**src/rtl/ifu_fetch_ctrl.sv**
```systemverilog
// Instruction fetch unit: PC ownership, same-cycle I$ lookup, miss/refill FSM, next-PC prediction and IFIFO.
// Optional static BTFN/JAL prediction is enabled by defining IFU_STATIC_PRED_EN.
module ifu_fetch_ctrl #(
    parameter int                    ADDR_WIDTH  = 32,
    parameter int                    INSTR_WIDTH = 32,
    parameter int                    BLOCK_SIZE  = 64,
    parameter int                    IFIFO_DEPTH = 8,
    parameter logic [ADDR_WIDTH-1:0] RESET_PC    = '0
) (
    input  logic                                clk,
    input  logic                                rst_aL,
    input  logic [ADDR_WIDTH-1:0]               recovery_PC,
    input  logic                                recovery_PC_valid,
    input  logic                                backend_stall,
    output logic [ADDR_WIDTH-1:0]               icache_rd_addr,
    input  logic                                icache_hit,
    input  logic [BLOCK_SIZE-1:0]               icache_rd_block,
    output logic                                icache_we,
    output logic [ADDR_WIDTH-1:0]               icache_waddr,
    output logic [BLOCK_SIZE-1:0]               icache_wdata,
    output logic                                dram_req_valid,
    input  logic                                dram_req_ready,
    output logic [ADDR_WIDTH-1:0]               dram_req_addr,
    input  logic [BLOCK_SIZE-1:0]               dram_response,
    input  logic                                dram_response_valid,
    input  logic                                dispatch_ready,
    output logic                                instr_valid,
    output logic [INSTR_WIDTH+2*ADDR_WIDTH+1:0] instr_data
);
    localparam int WORDS   = BLOCK_SIZE / INSTR_WIDTH;
    localparam int IDX_W   = (WORDS > 1) ? $clog2(WORDS) : 1;
    localparam int OFF_W   = $clog2(BLOCK_SIZE / 8);
    localparam int PTR_W   = $clog2(IFIFO_DEPTH);
    localparam int ENTRY_W = INSTR_WIDTH + 2 * ADDR_WIDTH + 2;

    typedef enum logic [1:0] {
        S_FETCH,
        S_MISS_REQ,
        S_MISS_WAIT,
        S_REFILL
    } state_t;

    state_t                  r_state;
    state_t                  w_state_next;
    logic [ADDR_WIDTH-1:0]   r_pc;
    logic [ADDR_WIDTH-1:0]   r_miss_addr;
    logic [BLOCK_SIZE-1:0]   r_refill_data;
    logic [ENTRY_W-1:0]      r_mem [IFIFO_DEPTH];
    logic [PTR_W-1:0]        r_wr_ptr;
    logic [PTR_W-1:0]        r_rd_ptr;
    logic [PTR_W:0]          r_count;

    logic [INSTR_WIDTH-1:0]  w_words [WORDS];
    logic [IDX_W-1:0]        w_word_idx;
    logic [INSTR_WIDTH-1:0]  w_instr;
    logic                    w_is_b;
    logic                    w_is_jal;
    logic [ADDR_WIDTH-1:0]   w_imm_b;
    logic [ADDR_WIDTH-1:0]   w_imm_j;
    logic [ADDR_WIDTH-1:0]   w_pc_plus4;
    logic [ADDR_WIDTH-1:0]   w_target;
    logic                    w_pred_taken;
    logic [ADDR_WIDTH-1:0]   w_next_pc;
    logic [ENTRY_W-1:0]      w_entry;
    logic                    w_redirect;
    logic                    w_full;
    logic                    w_empty;
    logic                    w_pop;
    logic                    w_enq;
    logic                    w_miss;

    // Word 0 of the block sits in the least-significant bits.
    genvar gi;
    generate
        for (gi = 0; gi < WORDS; gi++) begin : g_word
            assign w_words[gi] = icache_rd_block[gi*INSTR_WIDTH +: INSTR_WIDTH];
        end
        if (WORDS > 1) begin : g_idx
            assign w_word_idx = r_pc[IDX_W+1:2];
        end else begin : g_idx_one
            assign w_word_idx = '0;
        end
    endgenerate

    assign w_instr    = w_words[w_word_idx];
    assign w_is_b     = (w_instr[6:0] == 7'b1100011);
    assign w_is_jal   = (w_instr[6:0] == 7'b1101111);
    assign w_imm_b    = {{(ADDR_WIDTH-12){w_instr[31]}}, w_instr[7], w_instr[30:25], w_instr[11:8], 1'b0};
    assign w_imm_j    = {{(ADDR_WIDTH-20){w_instr[31]}}, w_instr[19:12], w_instr[20], w_instr[30:21], 1'b0};
    assign w_pc_plus4 = r_pc + ADDR_WIDTH'(4);
    assign w_target   = w_is_b   ? (r_pc + w_imm_b) :
                        w_is_jal ? (r_pc + w_imm_j) : w_pc_plus4;

`ifdef IFU_STATIC_PRED_EN
    // Backward-taken/forward-not-taken: a negative B-type offset has its sign bit in instr[31].
    assign w_pred_taken = (w_is_b & w_instr[31]) | w_is_jal;
`else
    assign w_pred_taken = 1'b0;
`endif

    assign w_next_pc = w_pred_taken ? w_target : w_pc_plus4;
    assign w_entry   = {w_instr, r_pc, w_is_b, w_pred_taken, w_target};

    assign w_redirect = recovery_PC_valid;
    assign w_full     = (r_count == (PTR_W+1)'(IFIFO_DEPTH));
    assign w_empty    = (r_count == '0);
    assign w_pop      = dispatch_ready & ~w_empty & ~w_redirect;
    // A pop in the same cycle frees the slot, so a full FIFO can still accept.
    assign w_enq      = (r_state == S_FETCH) & icache_hit & ~backend_stall & ~w_redirect
                        & (~w_full | w_pop);
    assign w_miss     = (r_state == S_FETCH) & ~icache_hit & ~w_redirect;

    assign icache_rd_addr = r_pc;
    assign instr_valid    = ~w_empty;
    assign instr_data     = w_empty ? '0 : r_mem[r_rd_ptr];

    always_ff @(posedge clk or negedge rst_aL) begin
        if (!rst_aL) begin
            r_state <= S_FETCH;
        end else begin
            r_state <= w_state_next;
        end
    end

    always_comb begin
        w_state_next   = r_state;
        dram_req_valid = 1'b0;
        dram_req_addr  = '0;
        icache_we      = 1'b0;
        icache_waddr   = '0;
        icache_wdata   = '0;
        unique case (r_state)
            S_FETCH: begin
                if (w_miss) w_state_next = S_MISS_REQ;
            end
            S_MISS_REQ: begin
                dram_req_valid = 1'b1;
                dram_req_addr  = r_miss_addr;
                if (w_redirect)          w_state_next = S_FETCH;
                else if (dram_req_ready) w_state_next = S_MISS_WAIT;
            end
            // A redirect here only moves the PC; the outstanding refill still completes.
            S_MISS_WAIT: begin
                if (dram_response_valid) w_state_next = S_REFILL;
            end
            S_REFILL: begin
                icache_we    = 1'b1;
                icache_waddr = r_miss_addr;
                icache_wdata = r_refill_data;
                w_state_next = S_FETCH;
            end
            default: w_state_next = S_FETCH;
        endcase
    end

    always_ff @(posedge clk or negedge rst_aL) begin
        if (!rst_aL) begin
            r_pc          <= RESET_PC;
            r_miss_addr   <= '0;
            r_refill_data <= '0;
        end else begin
            if (w_redirect)  r_pc <= recovery_PC;
            else if (w_enq)  r_pc <= w_next_pc;
            if (w_miss)      r_miss_addr <= {r_pc[ADDR_WIDTH-1:OFF_W], {OFF_W{1'b0}}};
            if ((r_state == S_MISS_WAIT) && dram_response_valid) r_refill_data <= dram_response;
        end
    end

    always_ff @(posedge clk) begin
        if (w_enq) r_mem[r_wr_ptr] <= w_entry;
    end

    always_ff @(posedge clk or negedge rst_aL) begin
        if (!rst_aL) begin
            r_wr_ptr <= '0;
            r_rd_ptr <= '0;
            r_count  <= '0;
        end else if (w_redirect) begin
            r_wr_ptr <= '0;
            r_rd_ptr <= '0;
            r_count  <= '0;
        end else begin
            if (w_enq) r_wr_ptr <= r_wr_ptr + PTR_W'(1);
            if (w_pop) r_rd_ptr <= r_rd_ptr + PTR_W'(1);
            unique case ({w_enq, w_pop})
                2'b10:   r_count <= r_count + (PTR_W+1)'(1);
                2'b01:   r_count <= r_count - (PTR_W+1)'(1);
                default: r_count <= r_count;
            endcase
        end
    end
endmodule

```
**config.mk**
```make
export PLATFORM = asap7
export DESIGN_NAME = ifu_fetch_ctrl
export DESIGN_NICKNAME = d
export VERILOG_FILES = /design/src/rtl/ifu_fetch_ctrl.sv
export SDC_FILE = /design/constraint.sdc
export NUM_CORES = 1
export LEC_CHECK = 0
export BUFFER_PORTS_ARGS = -buffer_cell BUFx2_ASAP7_75t_R
export CORE_MARGIN = 1.2
export CORE_UTILIZATION = 40
export CORNER = BC
export DETAILED_ROUTE_END_ITERATION = 8
export MAX_ROUTING_LAYER = M5
export PLACE_DENSITY_LB_ADDON = 0.25
export SLEW_MARGIN = 15
export SYNTH_ARGS = -nofsm -noshare
export SYNTH_HDL_FRONTEND = slang
export SYNTH_SLANG_ARGS = --single-unit
```
**constraint.sdc**
```tcl
# times in ps, capacitances in fF
create_clock -name clk -period 426 [get_ports clk]
set_input_delay 42.6 -clock clk [delete_from_list [all_inputs] [get_ports clk]]
set_output_delay 42.6 -clock clk [all_outputs]
set_load 2 [all_outputs]
```
==> results, run 1 <==
- The worst register-to-register path ends at r_mem[0][24].
- 0 antenna diodes ended up in the layout.
- In the layout the commonest cells are NAND2x1_ASAP7_75t_R (946), BUFx2_ASAP7_75t_R (809), DFFHQNx1_ASAP7_75t_R (768).
- The first-iteration detailed-routing DRC count is about 1.3k.
- The flow ran to the end, and the final reports show no timing, DRC or antenna violations.
- On the worst path, the slowest cell contributes a delay of 51 ps.
- Data on the critical path is required at its endpoint by between 300 and 400 ps.
- The leftover overflow at the end of global routing is 0.
- Of the total synthesized cell area, the portion taken by full adders, half adders and majority gates is 0.00176.
- Across all hold checks on the routed design, the worst slack comes to approximately 8.2 ps.
- In this run the power density over the cells is approximately 15,000 nW/µm².
- Counting instances, the worst hold path has a depth of 4.
- The origin of the worst min-delay path is icache_rd_block[51].
- For hold timing, the worst endpoint is r_mem[7][84].
- The type of the setup path with the least slack is register to output port.
- Dividing the final minimum period by the clock period gives 0.985.
- The worst vdd rail ir drop is 0.00655 V.
- The placed instances occupy a cell area of 748 µm².
- The worst-case register-to-register setup slack is 16 ps.
- The worst-path maximum fanout is 59.
- The overall die area is 1990 µm².
- Counting flops with an async set or reset pin after synthesis yields a share of 0.151.
- The CTS buffer count is 48.
- The number of max-capacitance violations reported is 0.
- The post-synthesis compound-gate area fraction is 0.269.
- The placeable core region is around 1800 µm².
- The number of max-slew violations in the final report is 0.
- The register clock-pin slew on the reported worst setup and hold paths is 17 ps.
- Once routing completed, OpenROAD measured the worst setup slack at 6.21 ps.
- Traced cell by cell, the critical path runs through BUFx6f, BUFx12f, BUFx6f, OA211x2, OR3x1, AND3x1, BUFx2.
- The floorplan has 155 rows.
- Input and output buffers added on the ports amount to 421.
- The clock tree buffer depth is 3.
- The actual transition at the worst max-transition pin is roughly 230 ps.
- The sequential cell area fraction in the yosys report is 0.386.
- The most frequently used flop master after synthesis is DFFHQNx1_ASAP7_75t_R.
- The worst setup slack after placement is 25.1 ps.
- The number of vias per cell after detailed routing is 8.05.
- Based on the critical path, the design can be clocked at up to 2380 MHz.
- The area of the multi-input gates is 381 µm².
- Setup repair after global routing left no endpoint under its margin.
- The time the worst path needs with I/O delays and setup is 420 ps.
- The library cell used most frequently in the layout, excluding fill and tap cells, is NAND2x1_ASAP7_75t_R.
- In this run, synthesis produced a sequential element count of 905.
- The leakage dissipation is about 540 nW.
- The clock tree from TritonCTS is done.
- Of the total synthesized cell area, the portion taken by AND, OR, NAND and NOR gates is 0.239.
- The tree is rooted in a BUFx8_ASAP7_75t_R.
- The startpoint identified for the worst register-to-register timing path is icache_rd_addr[2].
- The CTS sink count is approximately 910.
- 429 I/O pins were placed.
- The worst pin sits at a relative slew slack of 0.292.
- The number of hold violations in the final report came to 0.
- The global-route wire length before repair is 29,300 µm.
- The data arrival time at the worst-slack endpoint is between 300 and 400 ps.
- The total standard cell area after synthesis is approximately 710 µm².
- Entering global routing, the biggest net connects 138 pins.
- The sum of negative setup slack is 0 ps.
- Synthesis handed over a netlist of ~5.7k instances.
- The via count of the routed design is 55.1k.
- For this run, the number of Yosys warnings is 1.
- Before antenna repair, the detailed router went through 6 iterations.
- The global-route total usage across every layer is 0.154.
- After detailed routing, the average wire length per cell comes to between 2 and 3 µm.
- The number of distinct library cells after synthesis is between 40 and 50.
- The layout-stage area growth over the synthesis result is 11.7%.
- The later-pin clock latency in the skew report is ~87 ps.
- In this run the vertical extent of the chip is 44.7 µm.
- The clock tree synthesis step divided the H-tree into 2 levels.
- The starting density of the core is 0.405.
- The sort of element at the end of the critical path is an output port.
- After detailed routing, the number of remaining DRC violations is 0.
- Setup violations remaining at the end of the flow were counted as 0.
- With fillers left out, the area of the finished cells amounts to 798 µm².
- The count of nets left with antenna violations after detail routing is 0.
- The overall routed net length is 20,500 µm.
- The main combinational cell family by area after synthesis is compound AO/OA/AOI/OAI gates.
- The via count of the first global-routing pass is between 40k and 50k.
- The worst setup path is launched from a register.
- The area used by sequential logic in the layout is 276 µm².
- The number of fillers in the final layout is 8,703.
- The mean area per synthesized cell is 0.125 µm².
- Of the total synthesized cell area, the portion taken by XOR and XNOR cells is 0.0225.
- The half-perimeter wire length of the detailed placement result is 14,100 µm.
- The die extent in x is 44.7 µm.
- The post-layout utilization of the core is 0.452.
- The class of the worst hold path is input port to register.
- At the end of routability-driven placement, the weighted congestion stood at 0.702.
- Across the routed clock network, the largest skew measured is roughly 14 ps.
- The final layout contains approximately 6.6k nets.
- The share of post-route cells with drive strength above 1 is 0.404.
- Counting stages on the worst path, the most repeated cell is BUFx6f_ASAP7_75t_R.
- Counting cells, the worst reg-to-reg path comes to 12.
- On the critical path, the stage with the largest delay is an instance of DFFASRHQNx1_ASAP7_75t_R.
-- metal layers --
layer | track usage | wire, µm | vias to the layer above
M6 | - | 0 | 0
M3 | 0.232 | 9520 | 3595
M2 | 0.285 | 7970 | 30721
M5 | 0.0198 | 550 | 0
M7 | - | 0 | -
M1 | - | - | 20388
M4 | 0.0408 | 2500 | 422
-- power by group --
| part | switching (W) | total (W) | internal, W |
|---|---|---|---|
| registers | 0.000474 | 0.00453 | 0.00406 |
| clock network | 0.00120 | 0.00250 | 0.00130 |
| logic | 0.00250 | 0.00515 | 0.00265 |
-- worst max-delay path by stage --
stage | start | endpoint | depth (start not counted)
finish | r_rd_ptr[1] | instr_data[44] | 7
global route | r_rd_ptr[1] | instr_data[44] | 7
CTS | r_rd_ptr[1] | instr_data[30] | 6
detailed placement | icache_rd_addr[2] | r_mem[0][29] | 11
global placement | icache_rd_addr[2] | r_mem[0][29] | 11
floorplan | icache_rd_addr[6] | r_mem[3][30] | 12
-- per-stage QoR --
step / instances / total power [W]
after CTS: 6842 / 0.0122
after floorplan: 5869 / 0.00850
after detailed placement: 6371 / 0.00956
after global routing: 6847 / 0.0125
final: 6847 / 0.0122
after global placement: 6371 / 0.00954
-- cells by family (layout without fill, tap and decap cells) --
family | count (synthesis) | after routing
AO/OA/AOI/OAI | 1808 | 1808
XOR/XNOR | 100 | 100
adder cells (fa/ha/maj) | 9 | 9
buffers and inverters | 984 | 1574
flip-flops | 905 | 905
other | 2 | 144
AND/OR/NAND/NOR | 1919 | 1919
-- worst max-delay path, delay by kind of cell, from the launching register on --
family	cells	cell delay [ps]
compound gates	1	49
buf+inv	4	98
flops	1	51
simple gates	2	37
-- final cells by class --
type | count | area share
Multi-Input combinational cell | 3836 | 0.477
Tap cell | 388 | 0.0142
Clock inverter | 12 | 0.00274
Sequential cell | 905 | 0.346
Clock buffer | 77 | 0.0244
Inverter | 471 | 0.0259
Tie cell | 144 | 0.00789
Timing Repair Buffer | 1014 | 0.102
-- timing repair --
action / in CTS / in global routing
setup endpoints to repair: 0 / 26
endpoints found under the hold margin: 239 / 20
hold buffers: 382 / 1
gates resized for setup: 0 / 4
setup buffers: 0 / 2
-- state kept, by name, summed over array words and instances, names as in the netlist --
signal	cells
r_state	2
r_refill_data	64
r_rd_ptr	3
r_wr_ptr	3
r_miss_addr	29
r_count	4
icache_rd_addr	32
r_mem	768
-- synth_stat cells (all sizes together) (38+ instances only) --
master / instances / area (µm²)
NAND2: 947 / 82.8
DFFHQN: 768 / 224
OA21: 694 / 70.8
BUF: 513 / 37.6
AO21: 479 / 41.9
INV: 471 / 20.6
OA211: 426 / 49.7
NOR2: 338 / 29.6
OR3: 230 / 20.1
DFFASRHQN: 137 / 51.9
AND2: 130 / 11.4
AND3: 98 / 8.57
XNOR2: 94 / 15.1
OR2: 88 / 7.79
OAI21: 43 / 5.02
AOI21: 41 / 4.78
OR4: 38 / 3.91
No activity file was read; power rests on OpenSTA's default activity.
==> run 2: changes to the inputs <==
Settings changed: ABC_AREA from default to 1.
==> results, run 2 <==
- The flow ran to the end, but the final reports show violations.
- The checks that failed: setup timing.
- The total I/O pin count was 429 (unchanged).
- After synthesis, the largest family of logic cells by area is compound AO/OA/AOI/OAI gates.
- The finished layout cell area was 776 µm² (-2.8%).
- The simple-gate share of the synthesized area is 0.196 (-0.0426).
- The global-route total usage across every layer was 0.156 (+0.00205).
- The time the worst path needs with I/O delays and setup was 435 ps (+15.3 ps).
- The worst reg-to-reg path cell count is 10 (-2).
- The data arrival time at the worst-slack endpoint came to 392 ps (+15 ps).
- The leftover overflow at the end of global routing is 0 (unchanged).
- The adder-cell share of the synthesized area is 0.00122 (-0.000531).
- Leaving out fill and tap cells, the most frequent cells in the layout are AO21x1_ASAP7_75t_R (1,670), DFFHQNx1_ASAP7_75t_R (768), NOR2x1_ASAP7_75t_R (760).
- The type of the setup path with the least slack is register to output port.
- The clock tree buffer depth is 3 (unchanged).
- The path class of the tightest hold or removal check is input port to register.
- Relative to the synthesized area, the layout overhead comes to 10.4%.
- The overall routed net length is 20,300 µm (-1.3%).
- The peak clock frequency supported by timing is 2300 MHz (-3.5%).
- The starting density of the core was 0.404 (-0.00111).
- The number of max-capacitance violations reported is 0 (unchanged).
- The number of instances in the synthesized netlist came to 5,656 (-1.2%).
- The worst-path maximum fanout came to 96 (+63%).
- The area share of the largest cell type after synthesis came to 0.319 (+0.00536).
- The switching power total is 0.00501 W (+20%).
- The data required time of the worst path came to 383 ps (about the same).
- The commonest cells after synthesis are AO21x1_ASAP7_75t_R (1,670), DFFHQNx1_ASAP7_75t_R (768), NOR2x1_ASAP7_75t_R (761), AOI21x1_ASAP7_75t_R (449), BUFx2_ASAP7_75t_R (446).
- The setup skew after layout was 17.3 ps (+3.40 ps).
- The later-pin clock latency in the skew report is 91 ps (+4 ps).
- The net count reported at finish came to 6,430 (-2.4%).
- The xor/xnor share of the synthesized area is 0.0162 (-0.00624).
- The number of iterations in the first detailed-routing pass is 4 (-2).
- The placeable core region came to 1740 µm² (-1.4%).
- The number of warnings issued by yosys is 1 (unchanged).
- The worst vdd rail ir drop was 0.00762 V (+16%).
- The worst-case register-to-register setup slack came to 14 ps (-2 ps).
- The number of inserted diodes is 0 (unchanged).
- The setup slack after layout is -9.08 ps (-15.3 ps).
- The final number of setup-violating endpoints is 16 (+16).
- The number of fillers in the final layout was 8,895 (+2.2%).
- The via count of the routed design is 52.9k (-4.1%).
- The switching part of the total is 0.378 (+0.0357).
- The standard-cell row count came to 154 (-0.65%).
- The mean area per synthesized cell came to 0.124 µm² (-0.45%).
- The share of the clock period used by the worst path after layout is 1.02 (+0.0359).
- The share of post-route cells with drive strength above 1 was 0.244 (-0.160).
- In this run the critical register-to-register path is captured at r_mem[3][13].
- The sequential cell area fraction in the yosys report came to 0.393 (+0.00660).
- The half-perimeter wire length of the detailed placement result came to 13,800 µm (-2.2%).
- The number of input and output port buffers inserted came to 421 (unchanged).
- The post-route worst hold slack is 9.57 ps (+1.42 ps).
- The routability-driven placement congestion ratio is 0.706 (+0.57%).
- The number of max-slew violations in the final report is 0 (unchanged).
- In this run the critical register-to-register path is launched from icache_rd_addr[2].
- The number of distinct library cells after synthesis is 42 (-11%).
- In the post-synthesis netlist, the biggest area contributors are DFFHQNx1_ASAP7_75t_R (32%), AO21x1_ASAP7_75t_R (21%), NOR2x1_ASAP7_75t_R (9.5%), AOI21x1_ASAP7_75t_R (7.5%), DFFASRHQNx1_ASAP7_75t_R (7.4%).
- The CTS buffer count is 48 (unchanged).
- The count of nets left with antenna violations after detail routing is 0 (unchanged).
- The number of cells on the worst hold path is 5 (+1).
- The post-synthesis compound-gate area fraction is 0.321 (+0.0515).
- The post-detailed-route wirelength per cell is 3.03 µm (+1.1%).
- In the synthesized netlist the dominant register cell turns out to be DFFHQNx1_ASAP7_75t_R.
- The H-tree depth is 2 (unchanged).
- The share of synthesized registers carrying an async set or reset was 0.151 (unchanged).
- The cell accounting for the most synthesized area is DFFHQNx1_ASAP7_75t_R.
- The die extent in x is 44.3 µm (-0.80%).
- Leaving out fill and tap cells, the most frequent cell in the layout is AO21x1_ASAP7_75t_R.
- The number of vias per cell after detailed routing is 7.91 (-1.8%).
- The flip-flop count of the largest register, all copies and words added came to 768 (unchanged).
- Setup repair after global routing left no endpoint under its margin.
- The origin of the worst min-delay path is recovery_PC[15].
- The internal power consumption is 0.00823 W (+2.8%).
- The global-route wire length before repair is 29,100 µm (-0.88%).
- For hold timing, the worst endpoint is icache_rd_addr[15].
- The DRC violation count after routing is 0 (unchanged).
- The total standard cell area after synthesis is 702 µm² (-1.7%).
- The part of the total power dissipated in the clock network is 0.189 (-0.016).
- Clock tree synthesis selected as its root buffer the cell BUFx8_ASAP7_75t_R.
- The via count of the first global-routing pass is 46.2k (-1.7%).
- TritonCTS built the clock tree.
- Ranked by flip-flop count, first place goes to r_mem.
- The first-iteration detailed-routing DRC count is 1,095 (-14%).
- The power share of the combinational group was 0.469 (+0.046).
- The chip height is 44.3 µm (-0.80%).
- The overall die area is 1960 µm² (-1.6%).
- The actual transition at the worst max-transition pin is 271 ps (+44.8 ps).
- The pin count of the biggest net entering global routing is 149 (+8.0%).
- The sequential power share is 0.341 (-0.031).
- The remaining max-slew budget at the tightest pin is 0.152 (-0.140).
- The type of element launching the critical path is a register.
- The placement-stage cell area is 730 µm² (-2.4%).
- The leakage dissipation came to 483 nW (-11%).
- The flip-flop and latch count after synthesis is 905 (unchanged).
- The most used standard cell by instance count after synthesis is AO21x1_ASAP7_75t_R.
- The register clock-pin slew on the reported worst setup and hold paths is 16 ps (about the same).
- The sort of element at the end of the critical path is an output port.
- The CTS sink count is 905 (unchanged).
- The number of hold violations in the final report is 0 (unchanged).
- The power density normalized to cell area is 17,100 nW/µm² (+12%).
==> run 2: cell count changes after synthesis, sizes merged, moves of 81 or more <==
cell and delta:
AND2 +232, NOR2 +449, INV -122, OR2 -81, AO21 +1191, OR3 -229
OAI21 +105, OA211 -426, OA21 -654, NAND2 -764, AOI21 +408, XNOR2 -92
==> run 2: how the worst max path moves through the flow <==
stage | start | to | slack, ps | depth (start not counted)
final | r_rd_ptr[0] | instr_data[67] | -9 | 7
after global placement | icache_rd_addr[2] | r_mem[4][30] | 48 | 15
after floorplan | icache_rd_addr[2] | r_mem[0][13] | 122 | 15
after global routing | r_rd_ptr[0] | instr_data[55] | 0.3 | 6
after detailed placement | icache_rd_addr[2] | r_mem[3][15] | 45 | 13
after CTS | r_rd_ptr[0] | instr_data[18] | 28 | 8
==> run 2: cell type report <==
class	instances	area (µm²)	share of cell area
Clock buffer	74	19.2	0.0248
Clock inverter	16	2.32	0.00299
Inverter	349	15.6	0.0201
Multi-Input combinational cell	3931	376	0.485
Sequential cell	905	276	0.356
Tap cell	386	11.3	0.0145
Tie cell	144	6.30	0.00812
Timing Repair Buffer	882	69.0	0.0889
==> run 2: what timing repair did <==
action / CTS / global route
setup buffers: 0 / 1
endpoints found under the hold margin: 214 / 0
endpoints found under the setup margin: 0 / 7
hold buffers: 329 / 0
resized for setup: 0 / 1
==> run 2: layer usage <==
layer	wire length (µm)	GRT usage	up-vias
M1	-	-	19851
M4	1960	0.0300	474
M2	7710	0.278	29582
M7	0	-	-
M6	0	-	0
M5	690	0.0259	0
M3	9930	0.249	2973
==> run 2: cells by family (layout without fill, tap and decap cells) <==
kind of cell,after synthesis,after routing
AO/OA/AOI/OAI,2346,2346
XOR/XNOR,71,71
adder cells (fa/ha/maj),6,6
buffers and inverters,818,1321
flip-flops,905,905
other,2,144
AND/OR/NAND/NOR,1508,1508
==> run 2: power by group through the flow <==
stage	clock network, W	logic [W]	registers, W
floorplan	0	0.00485	0.00456
global placement	0	0.00604	0.00463
detailed placement	0	0.00605	0.00463
CTS	0.00253	0.00621	0.00452
global route	0.00261	0.00649	0.00454
finish	0.00251	0.00622	0.00452
==> run 2: through the flow <==
stage	std cells	TNS, ps	power (W)	setup WS (ps)	utilization
after CTS	6685	0	0.0133	27.5	0.446
after global routing	6687	0	0.0136	0.333	0.446
after floorplan	5798	0	0.00942	122	-
after detailed placement	6266	0	0.0107	44.9	0.419
after global placement	6266	0	0.0107	47.7	0.419
final	6687	-83.6	0.0132	-9.08	0.446
==> run 2: worst max-delay path, stage by stage, from the launching register on <==
cell	delay, ps
DFFASRHQNx1_ASAP7_75t_R	68
INVx3_ASAP7_75t_R	27
BUFx6f_ASAP7_75t_R	30
AO21x1_ASAP7_75t_R	44
AO21x1_ASAP7_75t_R	17
AO21x1_ASAP7_75t_R	17
AOI21x1_ASAP7_75t_R	11
BUFx2_ASAP7_75t_R	22
==> run 3: changes to the inputs <==
Settings changed: REMOVE_ABC_BUFFERS from default to 1.
==> results, run 3 (synthesized netlist as in run 2, its figures left out) <==
- The placeable core region was 1740 µm² (unchanged).
- Setup repair after global routing left no endpoint under its margin.
- The data required time of the worst path is 383 ps (about the same).
- The global-route wire length before repair is 29,300 µm (+0.77%).
- The net count reported at finish is 6,423 (-0.11%).
- The standard-cell row count is 154 (unchanged).
- The library cell used most frequently in the layout, excluding fill and tap cells, is AO21x1_ASAP7_75t_R.
- The H-tree depth is 2 (unchanged).
- The CTS sink count is 905 (unchanged).
- The final number of setup-violating endpoints was 0 (-16).
- The pin count of the biggest net entering global routing is 98 (-34%).
- The area of the multi-input gates is 376 µm² (unchanged).
- The peak clock frequency supported by timing came to 2380 MHz (+3.5%).
- The area used by sequential logic in the layout was 276 µm² (unchanged).
- The CTS buffer count was 48 (unchanged).
- The later-pin clock latency in the skew report is 86 ps (-5 ps).
- The number of buffers and inverters on the critical path was 3 (unchanged).
- The flip-flop count of the largest register, all copies and words added was 768 (unchanged).
- Leaving out fill and tap cells, the most frequent cells in the layout are AO21x1_ASAP7_75t_R (1,670), DFFHQNx1_ASAP7_75t_R (768), NOR2x1_ASAP7_75t_R (760).
- The part of the total power dissipated in the clock network is 0.188 (about the same).
- The leakage dissipation was 483 nW (about the same).
- The number of inserted diodes is 0 (unchanged).
- The flow ran to the end, and the final reports show no timing, DRC or antenna violations.
- The most flop-heavy register is r_mem.
- The cell at the root of the clock tree is BUFx8_ASAP7_75t_R.
- The number of max-slew violations in the final report was 0 (unchanged).
- Walking the worst path, the cells encountered are BUFx6f, BUFx6f, AO21x1, AO21x1, AO21x1, AOI21x1, BUFx2.
- The sort of element at the end of the critical path is an output port.
- The global-route total usage across every layer is 0.157 (+0.000955).
- The master of the slowest instance on the critical path is DFFASRHQNx1_ASAP7_75t_R.
- The count of nets left with antenna violations after detail routing is 0 (unchanged).
- In this design, the largest share of critical-path delay is due to buffers and inverters.
- The clock tree buffer depth was 3 (unchanged).
- The leftover overflow at the end of global routing is 0 (unchanged).
- The worst vdd rail ir drop is 0.00595 V (-22%).
- The sum of negative setup slack is 0 ps (+83.6 ps).
- The die extent in x came to 44.3 µm (unchanged).
- The first-iteration detailed-routing DRC count was 982 (-10%).
- The dominant cell type by count on the critical path is AO21x1_ASAP7_75t_R.
- The post-detailed-route wirelength per cell is 3.06 µm (+0.76%).
- The number of iterations in the first detailed-routing pass came to 6 (+2).
- The class of the worst hold path is input port to register.
- The chip height is 44.3 µm (unchanged).
- The via count of the first global-routing pass is 46.5k (+0.62%).
- The number of vias per cell after detailed routing is 7.97 (+0.80%).
- The overall routed net length came to 20,400 µm (+0.62%).
- The share of the clock period used by the worst path after layout is 0.987 (-0.0342).
- The worst stage delay on the critical path is 52 ps (-16 ps).
- The internal power consumption came to 0.00819 W (-0.47%).
- The setup slack after layout is 5.50 ps (+14.6 ps).
- The sequential power share is 0.342 (about the same).
- The number of max-capacitance violations reported is 0 (unchanged).
- The time the worst path needs with I/O delays and setup is 420 ps (-14.6 ps).
- The setup skew after layout came to 12.8 ps (-4.55 ps).
- The layout-stage area growth over the synthesis result is 10.3%.
- The routability-driven placement congestion ratio is 0.700 (-0.85%).
- The switching part of the total is 0.379 (+0.000429).
- The worst setup path is of the register to output port kind.
- The number of fillers in the final layout was 8,790 (-1.2%).
- The worst setup slack after placement is 27.8 ps (-17.0 ps).
- The number of hold violations in the final report is 0 (unchanged).
- The worst-path maximum fanout is 68 (-29%).
- The overall die area is 1960 µm² (unchanged).
- The data arrival time at the worst-slack endpoint came to 378 ps (-15 ps).
- The starting density of the core is 0.404 (unchanged).
- STA classifies the critical path startpoint as a register.
- The half-perimeter wire length of the detailed placement result is 13,800 µm (+0.35%).
- The register clock-pin slew on the reported worst setup and hold paths was 16 ps (about the same).
- The DRC violation count after routing is 0 (unchanged).
- The number of input and output port buffers inserted came to 421 (unchanged).
- The actual transition at the worst max-transition pin is 230 ps (-41.2 ps).
- The clock tree from TritonCTS is done.
- The remaining max-slew budget at the tightest pin came to 0.281 (+0.129).
- The via count of the routed design is 53.2k (+0.67%).
- The share of post-route cells with drive strength above 1 is 0.243 (-0.00108).
- The power share of the combinational group came to 0.470 (about the same).
- The switching power total is 0.00500 W (-0.29%).
- The total I/O pin count is 429 (unchanged).
- The power density normalized to cell area was 17,000 nW/µm² (-0.28%).
-- run 3: cell count changes in the layout (fill, tap and decap cells not counted), moves of 2 or more --
cell                    delta
INVx5_ASAP7_75t_R          +2
INVx6_ASAP7_75t_R          +3
BUFx12f_ASAP7_75t_R        +2
BUFx6f_ASAP7_75t_R         -9
BUFx4f_ASAP7_75t_R         -2
BUFx2_ASAP7_75t_R         -39
CKINVDCx16_ASAP7_75t_R     -2
INVx3_ASAP7_75t_R          -2
BUFx3_ASAP7_75t_R         +38
-- run 3: power groups by stage --
stage	Combinational, W	Clock, W	Sequential, W
after global placement	0.00607	0	0.00462
final	0.00620	0.00248	0.00451
after detailed placement	0.00608	0	0.00462
after CTS	0.00618	0.00250	0.00451
after floorplan	0.00442	0	0.00469
after global routing	0.00648	0.00258	0.00454
-- run 3: path summary, 6_finish.rpt --
path / startpoint / endpoint / slack, ps / cells after the start
worst max-delay path: r_rd_ptr[0] / instr_data[22] / 6 / 7
worst min-delay path: recovery_PC[2] / icache_rd_addr[2] / 9 / 4
worst max register to register: icache_rd_addr[2] / r_mem[7][28] / 20 / 16
worst min register to register: r_mem[3][8] / r_mem[3][8] / 43 / 2
max in group asynchronous: rst_aL / icache_rd_addr[24] / 299 / 5
min in group asynchronous: rst_aL / r_refill_data[56] / 18 / 4
-- run 3: worst min-delay path, delay by kind of cell --
| kind | cells | cell delay, ps |
|---|---|---|
| AOI/OAI and AO/OA | 2 | 31 |
| buffers and inverters | 2 | 26 |
-- run 3: what timing repair did --
item                                   4_1_cts  5_1_grt
setup buffers                                0        0
hold buffers                               293        0
endpoints found under the hold margin      183        0
gates resized for setup                      0        6
setup endpoints to repair                    0        6
-- run 3: routing by layer --
metal	part of all wire	up-vias	wire length (µm)	GRT usage
M1	-	19834	-	-
M2	0.40	29797	8140	0.297
M3	0.47	3137	9640	0.243
M4	0.098	465	1990	0.0242
M5	0.031	0	633	0.0232
M6	0	0	0	-
M7	0	-	0	-
-- run 3: cell type report --
| cell class | count | area share |
|---|---|---|
| clock buffers | 70 | 0.0244 |
| clock inverters | 18 | 0.00279 |
| inverters | 349 | 0.0201 |
| multi-input cells | 3931 | 0.486 |
| flip-flops and latches | 905 | 0.356 |
| well taps | 386 | 0.0145 |
| tie cells | 144 | 0.00813 |
| repair buffers | 875 | 0.0884 |
-- run 3: metrics by stage --
step | hold WS, ps | cells | util | total power, W | area (µm²)
finish | 9.37 | 6678 | 0.445 | 0.0132 | 775
global route | 2.90 | 6678 | 0.445 | 0.0136 | 775
CTS | 0.0335 | 6678 | 0.445 | 0.0132 | 774
detailed placement | 42.9 | 6297 | 0.421 | 0.0107 | 732
global placement | 43.1 | 6297 | 0.421 | 0.0107 | 732
floorplan | 25.7 | 5329 | - | 0.00911 | 673
